==> config.mk <==
export PLATFORM = asap7
export DESIGN_NAME = somador_sequencial
export DESIGN_NICKNAME = d
export VERILOG_FILES = /design/src/rtl/somador_sequencial.sv
export SDC_FILE = /design/constraint.sdc
export NUM_CORES = 1
export LEC_CHECK = 0
export BUFFER_PORTS_ARGS = -buffer_cell BUFx2_ASAP7_75t_R
export CAP_MARGIN = 20
export CELL_PAD_IN_SITES_DETAIL_PLACEMENT = 0
export CELL_PAD_IN_SITES_GLOBAL_PLACEMENT = 2
export CORE_UTILIZATION = 40
export CORNER = BC
export DETAILED_ROUTE_END_ITERATION = 7
export HOLD_SLACK_MARGIN = 15.0
export PLACE_DENSITY_LB_ADDON = 0.15
export REMOVE_ABC_BUFFERS = 1
export SLEW_MARGIN = 20
export SYNTH_ARGS = -nofsm -noshare
export SYNTH_HDL_FRONTEND = slang
export SYNTH_SLANG_ARGS = --single-unit
==> constraint.sdc <==
# times in ps, capacitances in fF
create_clock -name clk -period 560 [get_ports clk]
set_clock_uncertainty 20 [all_clocks]
set_input_delay 56 -clock clk [delete_from_list [all_inputs] [get_ports clk]]
set_output_delay 56 -clock clk [all_outputs]
set_load 2 [all_outputs]
==> src/rtl/somador_sequencial.sv <==
// somador_sequencial: multi-cycle adder/subtractor processing CHUNK bits per clock.
// Ports:
//   clk, rst_n        clock, synchronous active-low reset
//   start, sub        request (taken when not busy), 0 = add / 1 = subtract
//   A, B, Cin         operands and carry/borrow-in, captured on accept
//   S, Cout, Ovf      registered result, carry out (1 = no borrow on subtract), signed overflow
//   busy, done        operation in progress, one-cycle result-update pulse
module somador_sequencial #(
   parameter int unsigned WIDTH = 16,
   parameter int unsigned CHUNK = 4
) (
   input  logic             clk,
   input  logic             rst_n,
   input  logic             start,
   input  logic             sub,
   input  logic [WIDTH-1:0] A,
   input  logic [WIDTH-1:0] B,
   input  logic             Cin,
   output logic [WIDTH-1:0] S,
   output logic             Cout,
   output logic             Ovf,
   output logic             busy,
   output logic             done
);

   localparam int unsigned NSTEPS = WIDTH / CHUNK;
   localparam int unsigned CW     = (NSTEPS > 1) ? $clog2(NSTEPS) : 1;
   localparam int unsigned CW1    = CHUNK + 1;

   typedef enum logic [1:0] {
      IDLE = 2'd0,
      RUN  = 2'd1,
      DONE = 2'd2
   } state_t;

   state_t           state_q;
   state_t           state_nxt;
   logic             accept;
   logic             step_en;
   logic             last;
   logic             busy_nxt;
   logic             done_nxt;

   logic [WIDTH-1:0] a_q;
   logic [WIDTH-1:0] b_q;
   logic [WIDTH-1:0] acc_q;
   logic [WIDTH-1:0] acc_nxt;
   logic             carry_q;
   logic [CW-1:0]    step_q;

   logic [CHUNK-1:0] a_c;
   logic [CHUNK-1:0] b_c;
   logic [CW1-1:0]   sum_c;
   logic             msb_cin;

   // State register
   always_ff @(posedge clk) begin
      if (!rst_n) begin
         state_q <= IDLE;
         busy    <= 1'b0;
         done    <= 1'b0;
      end else begin
         state_q <= state_nxt;
         busy    <= busy_nxt;
         done    <= done_nxt;
      end
   end

   // Next-state and control decode
   always_comb begin
      state_nxt = state_q;
      accept    = 1'b0;
      step_en   = 1'b0;
      last      = 1'b0;
      case (state_q)
         IDLE: begin
            if (start) begin
               accept    = 1'b1;
               state_nxt = RUN;
            end
         end
         RUN: begin
            step_en = 1'b1;
            if (step_q == CW'(NSTEPS - 1)) begin
               last      = 1'b1;
               state_nxt = DONE;
            end
         end
         DONE: begin
            // A start in the done cycle is taken immediately for back-to-back throughput
            if (start) begin
               accept    = 1'b1;
               state_nxt = RUN;
            end else begin
               state_nxt = IDLE;
            end
         end
         default: state_nxt = IDLE;
      endcase
      busy_nxt = (state_nxt == RUN);
      done_nxt = (state_nxt == DONE);
   end

   // Chunk adder: operands are shifted right each step, so the live chunk is always the LSBs
   always_comb begin
      a_c     = a_q[CHUNK-1:0];
      b_c     = b_q[CHUNK-1:0];
      sum_c   = CW1'(a_c) + CW1'(b_c) + CW1'(carry_q);
      // Carry into the chunk MSB recovered from the MSB sum bit
      msb_cin = a_c[CHUNK-1] ^ b_c[CHUNK-1] ^ sum_c[CHUNK-1];
      // Result fills from the top so that after NSTEPS steps chunk 0 sits at the LSB
      acc_nxt = WIDTH'({sum_c[CHUNK-1:0], acc_q} >> CHUNK);
   end

   // Datapath registers
   always_ff @(posedge clk) begin
      if (!rst_n) begin
         a_q     <= '0;
         b_q     <= '0;
         acc_q   <= '0;
         carry_q <= 1'b0;
         step_q  <= '0;
         S       <= '0;
         Cout    <= 1'b0;
         Ovf     <= 1'b0;
      end else if (accept) begin
         a_q     <= A;
         b_q     <= sub ? ~B : B;
         carry_q <= Cin ^ sub;
         step_q  <= '0;
      end else if (step_en) begin
         a_q     <= a_q >> CHUNK;
         b_q     <= b_q >> CHUNK;
         carry_q <= sum_c[CHUNK];
         acc_q   <= acc_nxt;
         step_q  <= step_q + CW'(1);
         if (last) begin
            S    <= acc_nxt;
            Cout <= sum_c[CHUNK];
            Ovf  <= msb_cin ^ sum_c[CHUNK];
         end
      end
   end

endmodule
==> flow_summary.ini, run 1 <==
[synthesis]
async_reset_ff_frac = 0
yosysSeqAreaShare = 0.416
synthesis.area_sq_um = 47.0
synth_flop_cell = DFFHQNx1
netlist_instances = 346
synth_cell_types = 29
ys_seq_elements = 67
synth.yosys.warnings = 1
avgSynthCellArea_sq_um = 0.136

[routing]
route.m4.wl_um = 57
post-route-drc-count = 0
via_per_inst = 6.26
drt-pass1-iter-count = 4
vias = 2990
drt_iter0_drc = 91
wl_m3_um = 367
wirelength_um = 791
wl_per_cell_um = 1.65
drt-m2-wl_um = 339
ant_nets = 0

[floorplanning]
dieArea_sq_um = 165
die_y_um = 12.8
io_pins = 57
rows = 39
start_util = 0.413
fp.dieW_um = 12.8
core_area_sq_um = 114

[setup_path]
path_buf_inv = 0
worstSetupStartpointType = register
cp_top_family = compound AO/OA/AOI/OAI gates
arrival_ps = 323
crit_type = reg -> reg
slowest_stage = AO21x1
required_ps = 583
path_cells = AND2x2 -> AO21x1 -> OA211x2
cpPeakStageDelay_ps = 99
cp-end-kind = register
path_max_fanout = 30

[cells_and_area]
final_common_cell = BUFx2
diodes = 0
design_area_sq_um = 53.0
nNetsFinal = 435
stdcell_count = 478
final_cell_mix = BUFx2 (69), DFFHQNx1 (67), INVx1 (53), OA211x2 (40), NAND2x1 (28)
area_delta_synth_final_pct = 12.9
drive_above_1_share = 0.445

[flow_run]
drv_cap = 0

[global_routing]
grt_use_total = 0.0605
grt_pass1_wl_um = 1290
grt_max_degree = 71
grt_pass1_vias = 2901
grt_overflow = 0

[clocking]
root_buffer = BUFx4
cts.sinks = 67
cts_tree = done
h-tree-depth = 3
cts_setup_buffers = 0
clockBufferDepth = 2
clk_latency_ps = 46
cts_buffers = 9
clkTransAtPathRegs_ps = 18

[timing]
tns_ps = 0
setup_viol = 0
final_max_slew_viol_count = 0
fmax_mhz = 3340
worst_slack_ps = 261
slew_headroom = 0.318
finalHoldViolations = 0
fin_crit_ps = 299
fin_crit_sh = 0.535
rsz0062_at_grt = no
tightest_slew_ps = 218

[power_and_ir_drop]
peakVddDrop_v = 0.00369
leakagePower_uw = 0.0333
pwr_density_cell_mw_per_mm2 = 7890
finalPower_uw = 418

[placed_design]
dpl.hpwl_um = 519
gp_congestion = 0.500
dp.cells = 451
numPortBuffers = 56
post_dp_cell_area_sq_um = 50.4
preCtsSetupSlack_ps = 251

[hold_path]
hp-class = in -> reg

[outcome]
outcome = finished clean
worst register-to-register path: cells and delay by family (launching register included):
kind | cells | stage delay (ps)
AO/OA/AOI/OAI | 2 | 162
flip-flops | 1 | 65
AND/OR/NAND/NOR | 1 | 51
cell usage after synthesis, types with 3 or more instances:
cell | count | area, sq um
BUFx3 | 9 | 0.787
XNOR2x2 | 18 | 2.89
BUFx2 | 12 | 0.875
AND2x2 | 7 | 0.612
BUFx6f | 7 | 1.02
AO21x1 | 5 | 0.437
FAx1 | 3 | 0.612
DFFHQNx1 | 67 | 19.5
AND3x1 | 10 | 0.875
OAI22x1 | 9 | 1.31
OA211x2 | 40 | 4.67
INVx1 | 53 | 2.32
AOI22x1 | 8 | 1.17
NOR2x1 | 20 | 1.75
AO32x1 | 10 | 1.17
NAND2x1 | 28 | 2.45
OA21x2 | 24 | 2.45
state kept, by name, summed over array words and instances (netlist names):
register / cells
acc_q: 12
done: 1
carry_q: 1
Cout: 1
a_q: 16
b_q: 16
S: 16
state_q: 1
step_q: 2
Ovf: 1
where the power goes:
part	switching [uW]	internal (uW)	total, uW
Sequential	10.5	195	206
Combinational	33.8	38.2	72.0
Clock	67.2	73.5	141
path summary, 6_finish.rpt:
path | cells after the start | from | to | slack (ps)
max | 3 | state_q[0] | b_q[6] | 261
min | 3 | A[6] | a_q[6] | 17
max reg2reg | 3 | state_q[0] | b_q[6] | 261
min reg2reg | 2 | b_q[14] | b_q[14] | 30
cells by family after synthesis:
logic type | after synthesis | synth area share
buffers and inverters | 83 | 0.113
AND/OR/NAND/NOR | 73 | 0.140
XOR/XNOR | 20 | 0.0689
adder cells (fa/ha/maj) | 5 | 0.0186
flip-flops | 67 | 0.416
AO/OA/AOI/OAI | 98 | 0.243
metal layers:
layer | GRT usage | vias up | part of all wire
M1 | - | 1246 | -
M2 | 0.138 | 1591 | 0.43
M3 | 0.112 | 116 | 0.46
M4 | 0.0238 | 37 | 0.072
M5 | 0.0233 | 0 | 0.034
M6 | 0 | 0 | 0
M7 | 0 | - | 0
stage by stage:
stage / hold slack, ps / util
5_1_grt: 15.8 / 0.466
4_1_cts: 15.0 / 0.466
3_3_place_gp: 29.4 / 0.443
2_1_floorplan: 28.4 / -
3_5_place_dp: 29.8 / 0.443
6_report: 16.9 / 0.466
layout make-up:
| cell class | instances | area, sq um |
|---|---|---|
| inverters | 54 | 2.38 |
| flip-flops and latches | 67 | 19.5 |
| repair buffers | 67 | 4.88 |
| clock inverters | 3 | 0.219 |
| well taps | 78 | 2.27 |
| multi-input cells | 196 | 22.1 |
| clock buffers | 13 | 1.62 |
| fillers | 615 | 60.7 |
what timing repair did:
item	4_1_cts	5_1_grt
hold buffers	10	1
hold endpoints to repair	10	1
gates resized for setup	0	0
(Power assumes the default switching activity.)
==> inputs of run 2 (changes only) <==
--- a/config.mk
+++ b/config.mk
@@ -9,7 +9,7 @@
 export CAP_MARGIN = 20
 export CELL_PAD_IN_SITES_DETAIL_PLACEMENT = 0
 export CELL_PAD_IN_SITES_GLOBAL_PLACEMENT = 2
-export CORE_UTILIZATION = 40
+export CORE_UTILIZATION = 37
 export CORNER = BC
 export DETAILED_ROUTE_END_ITERATION = 7
 export HOLD_SLACK_MARGIN = 15.0
==> constraint.sdc (replaced) <==
# times in ps, capacitances in fF
create_clock -name clk -period 280 [get_ports clk]
set_clock_uncertainty 20 [all_clocks]
set_input_delay 28 -clock clk [delete_from_list [all_inputs] [get_ports clk]]
set_output_delay 28 -clock clk [all_outputs]
set_load 2 [all_outputs]
==> run 2 against run 1 <==
Combinational power increased by 140%; sequential cell count unchanged; sequential share of layout area decreased by 4.0 points; first-iteration DRC count decreased by 43%; hold slack improved by 1.4 ps; via count increased by 12%; count of clock-buffer cells in the layout increased by 1; worst setup slack got worse by 240 ps; sequential power increased by 99%; critical endpoint is now S[15]; largest power group unchanged.
==> flow_summary.ini, run 2 (synthesized netlist as in run 1, its figures left out) <==
[timing]
rsz0062_at_grt = no
tns_ps = 0
tightest_slew_ps = 106
slew_headroom = 0.667
fin_crit_sh = 0.942
setup_viol = 0
hold-worst-slack_ps = 18.3
fmax_mhz = 3790
finalHoldViolations = 0
final_max_slew_viol_count = 0
fin_crit_ps = 264

[clocking]
cts_buffers = 9
clk_latency_ps = 45
cts.sinks = 67
h-tree-depth = 3
cts_tree = done
root_buffer = BUFx4
clockBufferDepth = 2
cts-resized-gates = 0
clkTransAtPathRegs_ps = 16
ctsHoldBuffers = 86
cts_setup_buffers = 0

[floorplanning]
start_util = 0.378
core_area_sq_um = 124
io_pins = 57
fp.dieW_um = 13.3
rows = 41
dieArea_sq_um = 176
die_y_um = 13.3

[setup_path]
worst-r2r-setup-slack_ps = 16
cpPeakStageDelay_ps = 42
crit_type = reg -> reg
worstSetupStartpoint = a_q[0]
required_ps = 305
worstSetupStartpointType = register
cp-end-kind = register
path_max_fanout = 3
critPathMostFrequentCell = FAx1
worstReg2RegEnd = S[15]
path_cells = INVx1 -> FAx1 -> INVx1 -> FAx1 -> FAx1 -> XNOR2x1 -> XNOR2x1 -> OR4x1 -> OA211x2
reg2reg_depth = 9
slowest_stage = DFFHQNx1
arrival_ps = 288
r2r-start = a_q[0]

[hold_path]
min_to = b_q[13]
hold_start = B[13]
hp-class = in -> reg
hold_depth = 6

[power_and_ir_drop]
power_frac_clock = 0.295
pwr_density_cell_mw_per_mm2 = 13900
peakVddDrop_v = 0.00525
power_frac_comb = 0.211
seqPwrFrac = 0.495
p_int_uw = 605
p_switching_uw = 224
switching_share = 0.270
leakagePower_uw = 0.0376

[cells_and_area]
nNetsFinal = 523
diodes = 0
final_cell_mix = BUFx2 (143), DFFHQNx1 (67), INVx1 (53), OA211x2 (40), NAND2x1 (28)
final_common_cell = BUFx2
fillers = 662
multi_input_area_sq_um = 22.1
top_regs = S x16, a_q x16, b_q x16
register_area_sq_um = 19.5
drive_above_1_share = 0.544
area_delta_synth_final_pct = 26.7

[flow_run]
drv_cap = 0

[routing]
post-route-drc-count = 0
wl_per_cell_um = 1.54
via_per_inst = 5.86
ant_nets = 0
vias = 3335
wirelength_um = 876
drt-pass1-iter-count = 2
drt_iter0_drc = 52

[global_routing]
grt-busiest-layer = M2
grt_util_m2 = 0.139
grt_max_degree = 27
grt.m4_usage = 0.0214
grt_pass1_vias = 3142
grt_use_total = 0.0637
grt_use_m3 = 0.123
grt_overflow = 0
grt_pass1_wl_um = 1440

[placed_design]
numPortBuffers = 56
gp_congestion = 0.532
dpl.hpwl_um = 586

[outcome]
outcome = finished clean
## run 2: area by class of cell
cell class | instances | share of cell area
repair buffers | 155 | 0.194
flip-flops and latches | 67 | 0.328
clock buffers | 14 | 0.0245
multi-input cells | 196 | 0.372
clock inverters | 1 | 0.00123
well taps | 82 | 0.0402
inverters | 54 | 0.0400
## run 2: how the worst max path moves through the flow
stage	cells after the start	endpoint
CTS	9	S[15]
detailed placement	9	S[15]
floorplan	4	Ovf
global placement	9	S[15]
global route	9	S[15]
finish	9	S[15]
## run 2: per-layer routing
layer | share of wire | wire length (um) | vias to the layer above
M1 | - | - | 1422
M2 | 0.43 | 373 | 1742
M3 | 0.47 | 413 | 135
M4 | 0.059 | 52 | 36
M5 | 0.042 | 37 | 0
M6 | 0 | 0 | 0
M7 | 0 | 0 | -
## run 2: worst max-delay path, delay by kind of cell (launching register included)
family | cells | cell delay [ps]
buf+inv | 2 | 25
compound gates | 1 | 26
simple gates | 1 | 26
xor+xnor | 2 | 44
flops | 1 | 42
fa+ha+maj | 3 | 79
## run 2: through the flow
stage	setup WS [ps]	cell area (sq um)	total power, uW	utilization	std cells
6_report	16.3	59.5	829	0.478	569
5_1_grt	9.11	59.5	855	0.478	569
4_1_cts	17.3	59.5	834	0.478	569
3_5_place_dp	12.2	51.7	570	0.416	468
3_3_place_gp	15.3	51.7	569	0.416	468
2_1_floorplan	-1.29	44.0	532	-	317
## run 2: power groups by stage
stage                     combinational [uW]  sequential [uW]  clock (uW)
after global placement                   146              423           0
after global routing                     184              411         260
after floorplan                          110              422           0
after detailed placement                 147              423           0
after CTS                                176              410         248
final                                    175              410         244
==> inputs of run 3 (changes only) <==
--- a/config.mk
+++ b/config.mk
@@ -14,7 +14,6 @@
 export DETAILED_ROUTE_END_ITERATION = 7
 export HOLD_SLACK_MARGIN = 15.0
 export PLACE_DENSITY_LB_ADDON = 0.15
-export REMOVE_ABC_BUFFERS = 1
 export SLEW_MARGIN = 20
 export SYNTH_ARGS = -nofsm -noshare
 export SYNTH_HDL_FRONTEND = slang
==> run 3 against run 2 <==
Hold slack better by 0.12 ps; sequential share of layout area down 0.85 points; worst setup slack better by 4.9 ps; combinational power up 3%; via count up 2.7%; critical endpoint unchanged; largest power group unchanged.
==> flow_summary.ini, run 3 (synthesized netlist as in run 1, its figures left out) <==
[clocking]
clkTransAtPathRegs_ps = 16
cts-resized-gates = 0
h-tree-depth = 3
root_buffer = BUFx4
clockBufferDepth = 2
cts_setup_buffers = 0
ctsHoldBuffers = 100
cts_buffers = 9
cts_tree = done
clk_latency_ps = 46
cts.sinks = 67

[routing]
post-route-drc-count = 0
route.m4.wl_um = 55
wl_per_cell_um = 1.51
via_per_inst = 5.91
drt-m2-wl_um = 342
drt-pass1-iter-count = 4
vias = 3426
wl_m3_um = 437
ant_nets = 0
drt_iter0_drc = 91
wirelength_um = 876

[timing]
tns_ps = 0
slew_headroom = 0.652
fmax_mhz = 3860
setup_viol = 0
hold-worst-slack_ps = 18.4
final_max_slew_viol_count = 0
fin_crit_sh = 0.924
tightest_slew_ps = 111
rsz0062_at_grt = no
worst_slack_ps = 21.2
fin_crit_ps = 259
finalHoldViolations = 0

[floorplanning]
start_util = 0.378
fp.dieW_um = 13.3
core_area_sq_um = 124
rows = 41
die_y_um = 13.3
io_pins = 57
dieArea_sq_um = 176

[setup_path]
critPathMostFrequentCell = FAx1
arrival_ps = 284
worst-r2r-setup-slack_ps = 21
worstSetupStartpointType = register
path_cells = INVx1 -> FAx1 -> INVx1 -> FAx1 -> FAx1 -> XNOR2x1 -> XNOR2x1 -> OR4x1 -> OA211x2
reg2reg_depth = 9
r2r-start = a_q[0]
worstReg2RegEnd = S[15]
required_ps = 305
cp-end-kind = register
cpPeakStageDelay_ps = 41
crit_type = reg -> reg
path_max_fanout = 3
slowest_stage = DFFHQNx1

[hold_path]
hold_start = B[2]
hp-class = in -> reg
hold_depth = 5
min_to = b_q[2]

[cells_and_area]
top_regs = S x16, a_q x16, b_q x16
diodes = 0
design_area_sq_um = 61.1
nNetsFinal = 534
final_common_cell = BUFx2
final_cell_mix = BUFx2 (156), DFFHQNx1 (67), INVx1 (53), OA211x2 (40), NAND2x1 (28)
drive_above_1_share = 0.554
area_delta_synth_final_pct = 30.1

[global_routing]
grt_pass1_wl_um = 1470
grt_pass1_vias = 3366
grt_max_degree = 37
grt_overflow = 0
grt_use_total = 0.0646

[power_and_ir_drop]
pwr_density_cell_mw_per_mm2 = 15500
leakagePower_uw = 0.0391
peakVddDrop_v = 0.00725

[outcome]
outcome = finished clean

[placed_design]
gp_congestion = 0.510
preCtsSetupSlack_ps = 13.7
numPortBuffers = 56
post_dp_cell_area_sq_um = 51.4
dpl.hpwl_um = 580

[synthesis]
synth_nets = 386

[flow_run]
drv_cap = 0
## run 3: worst max-delay path: cells and delay by family, from the launching register on
kind / cells / cell delay [ps]
adder cells (fa/ha/maj): 3 / 77
XOR/XNOR: 2 / 44
flip-flops: 1 / 41
AND/OR/NAND/NOR: 1 / 26
AO/OA/AOI/OAI: 1 / 25
buffers and inverters: 2 / 24
## run 3: area by class of cell
type	instances	area [sq um]
clock buffer	14	2.29
inverter	54	2.38
sequential	67	19.5
tap	82	2.39
clock inverter	1	0.0729
multi-input combinational	196	22.1
fill	667	63.3
timing repair buffer	166	12.3
## run 3: worst max-delay path by stage
stage,start,end,cells past startpoint
2_1_floorplan,a_q[0],S[15],9
6_report,a_q[0],S[15],9
3_5_place_dp,a_q[0],S[15],9
5_1_grt,carry_q,S[15],9
3_3_place_gp,a_q[0],S[15],9
4_1_cts,a_q[0],S[15],9
## run 3: power breakdown
group          total (uW)  internal (uW)  switching [uW]
clock                 355            221             134
combinational         180            102            78.0
sequential            410            390            19.9
total                 945            713             232
## run 3: stage by stage
step / std cells / utilization / power (uW)
2_1_floorplan: 346 / - / 552
3_3_place_gp: 465 / 0.414 / 569
3_5_place_dp: 465 / 0.414 / 569
4_1_cts: 580 / 0.491 / 950
5_1_grt: 580 / 0.491 / 970
6_report: 580 / 0.491 / 945
## run 3: per-layer routing
metal	share of wire	GRT usage	vias up
M3	0.50	0.134	122
M6	0	0	0
M2	0.39	0.128	1824
M5	0.046	0.0277	0
M4	0.063	0.0268	36
M1	-	-	1444
M7	0	0	-
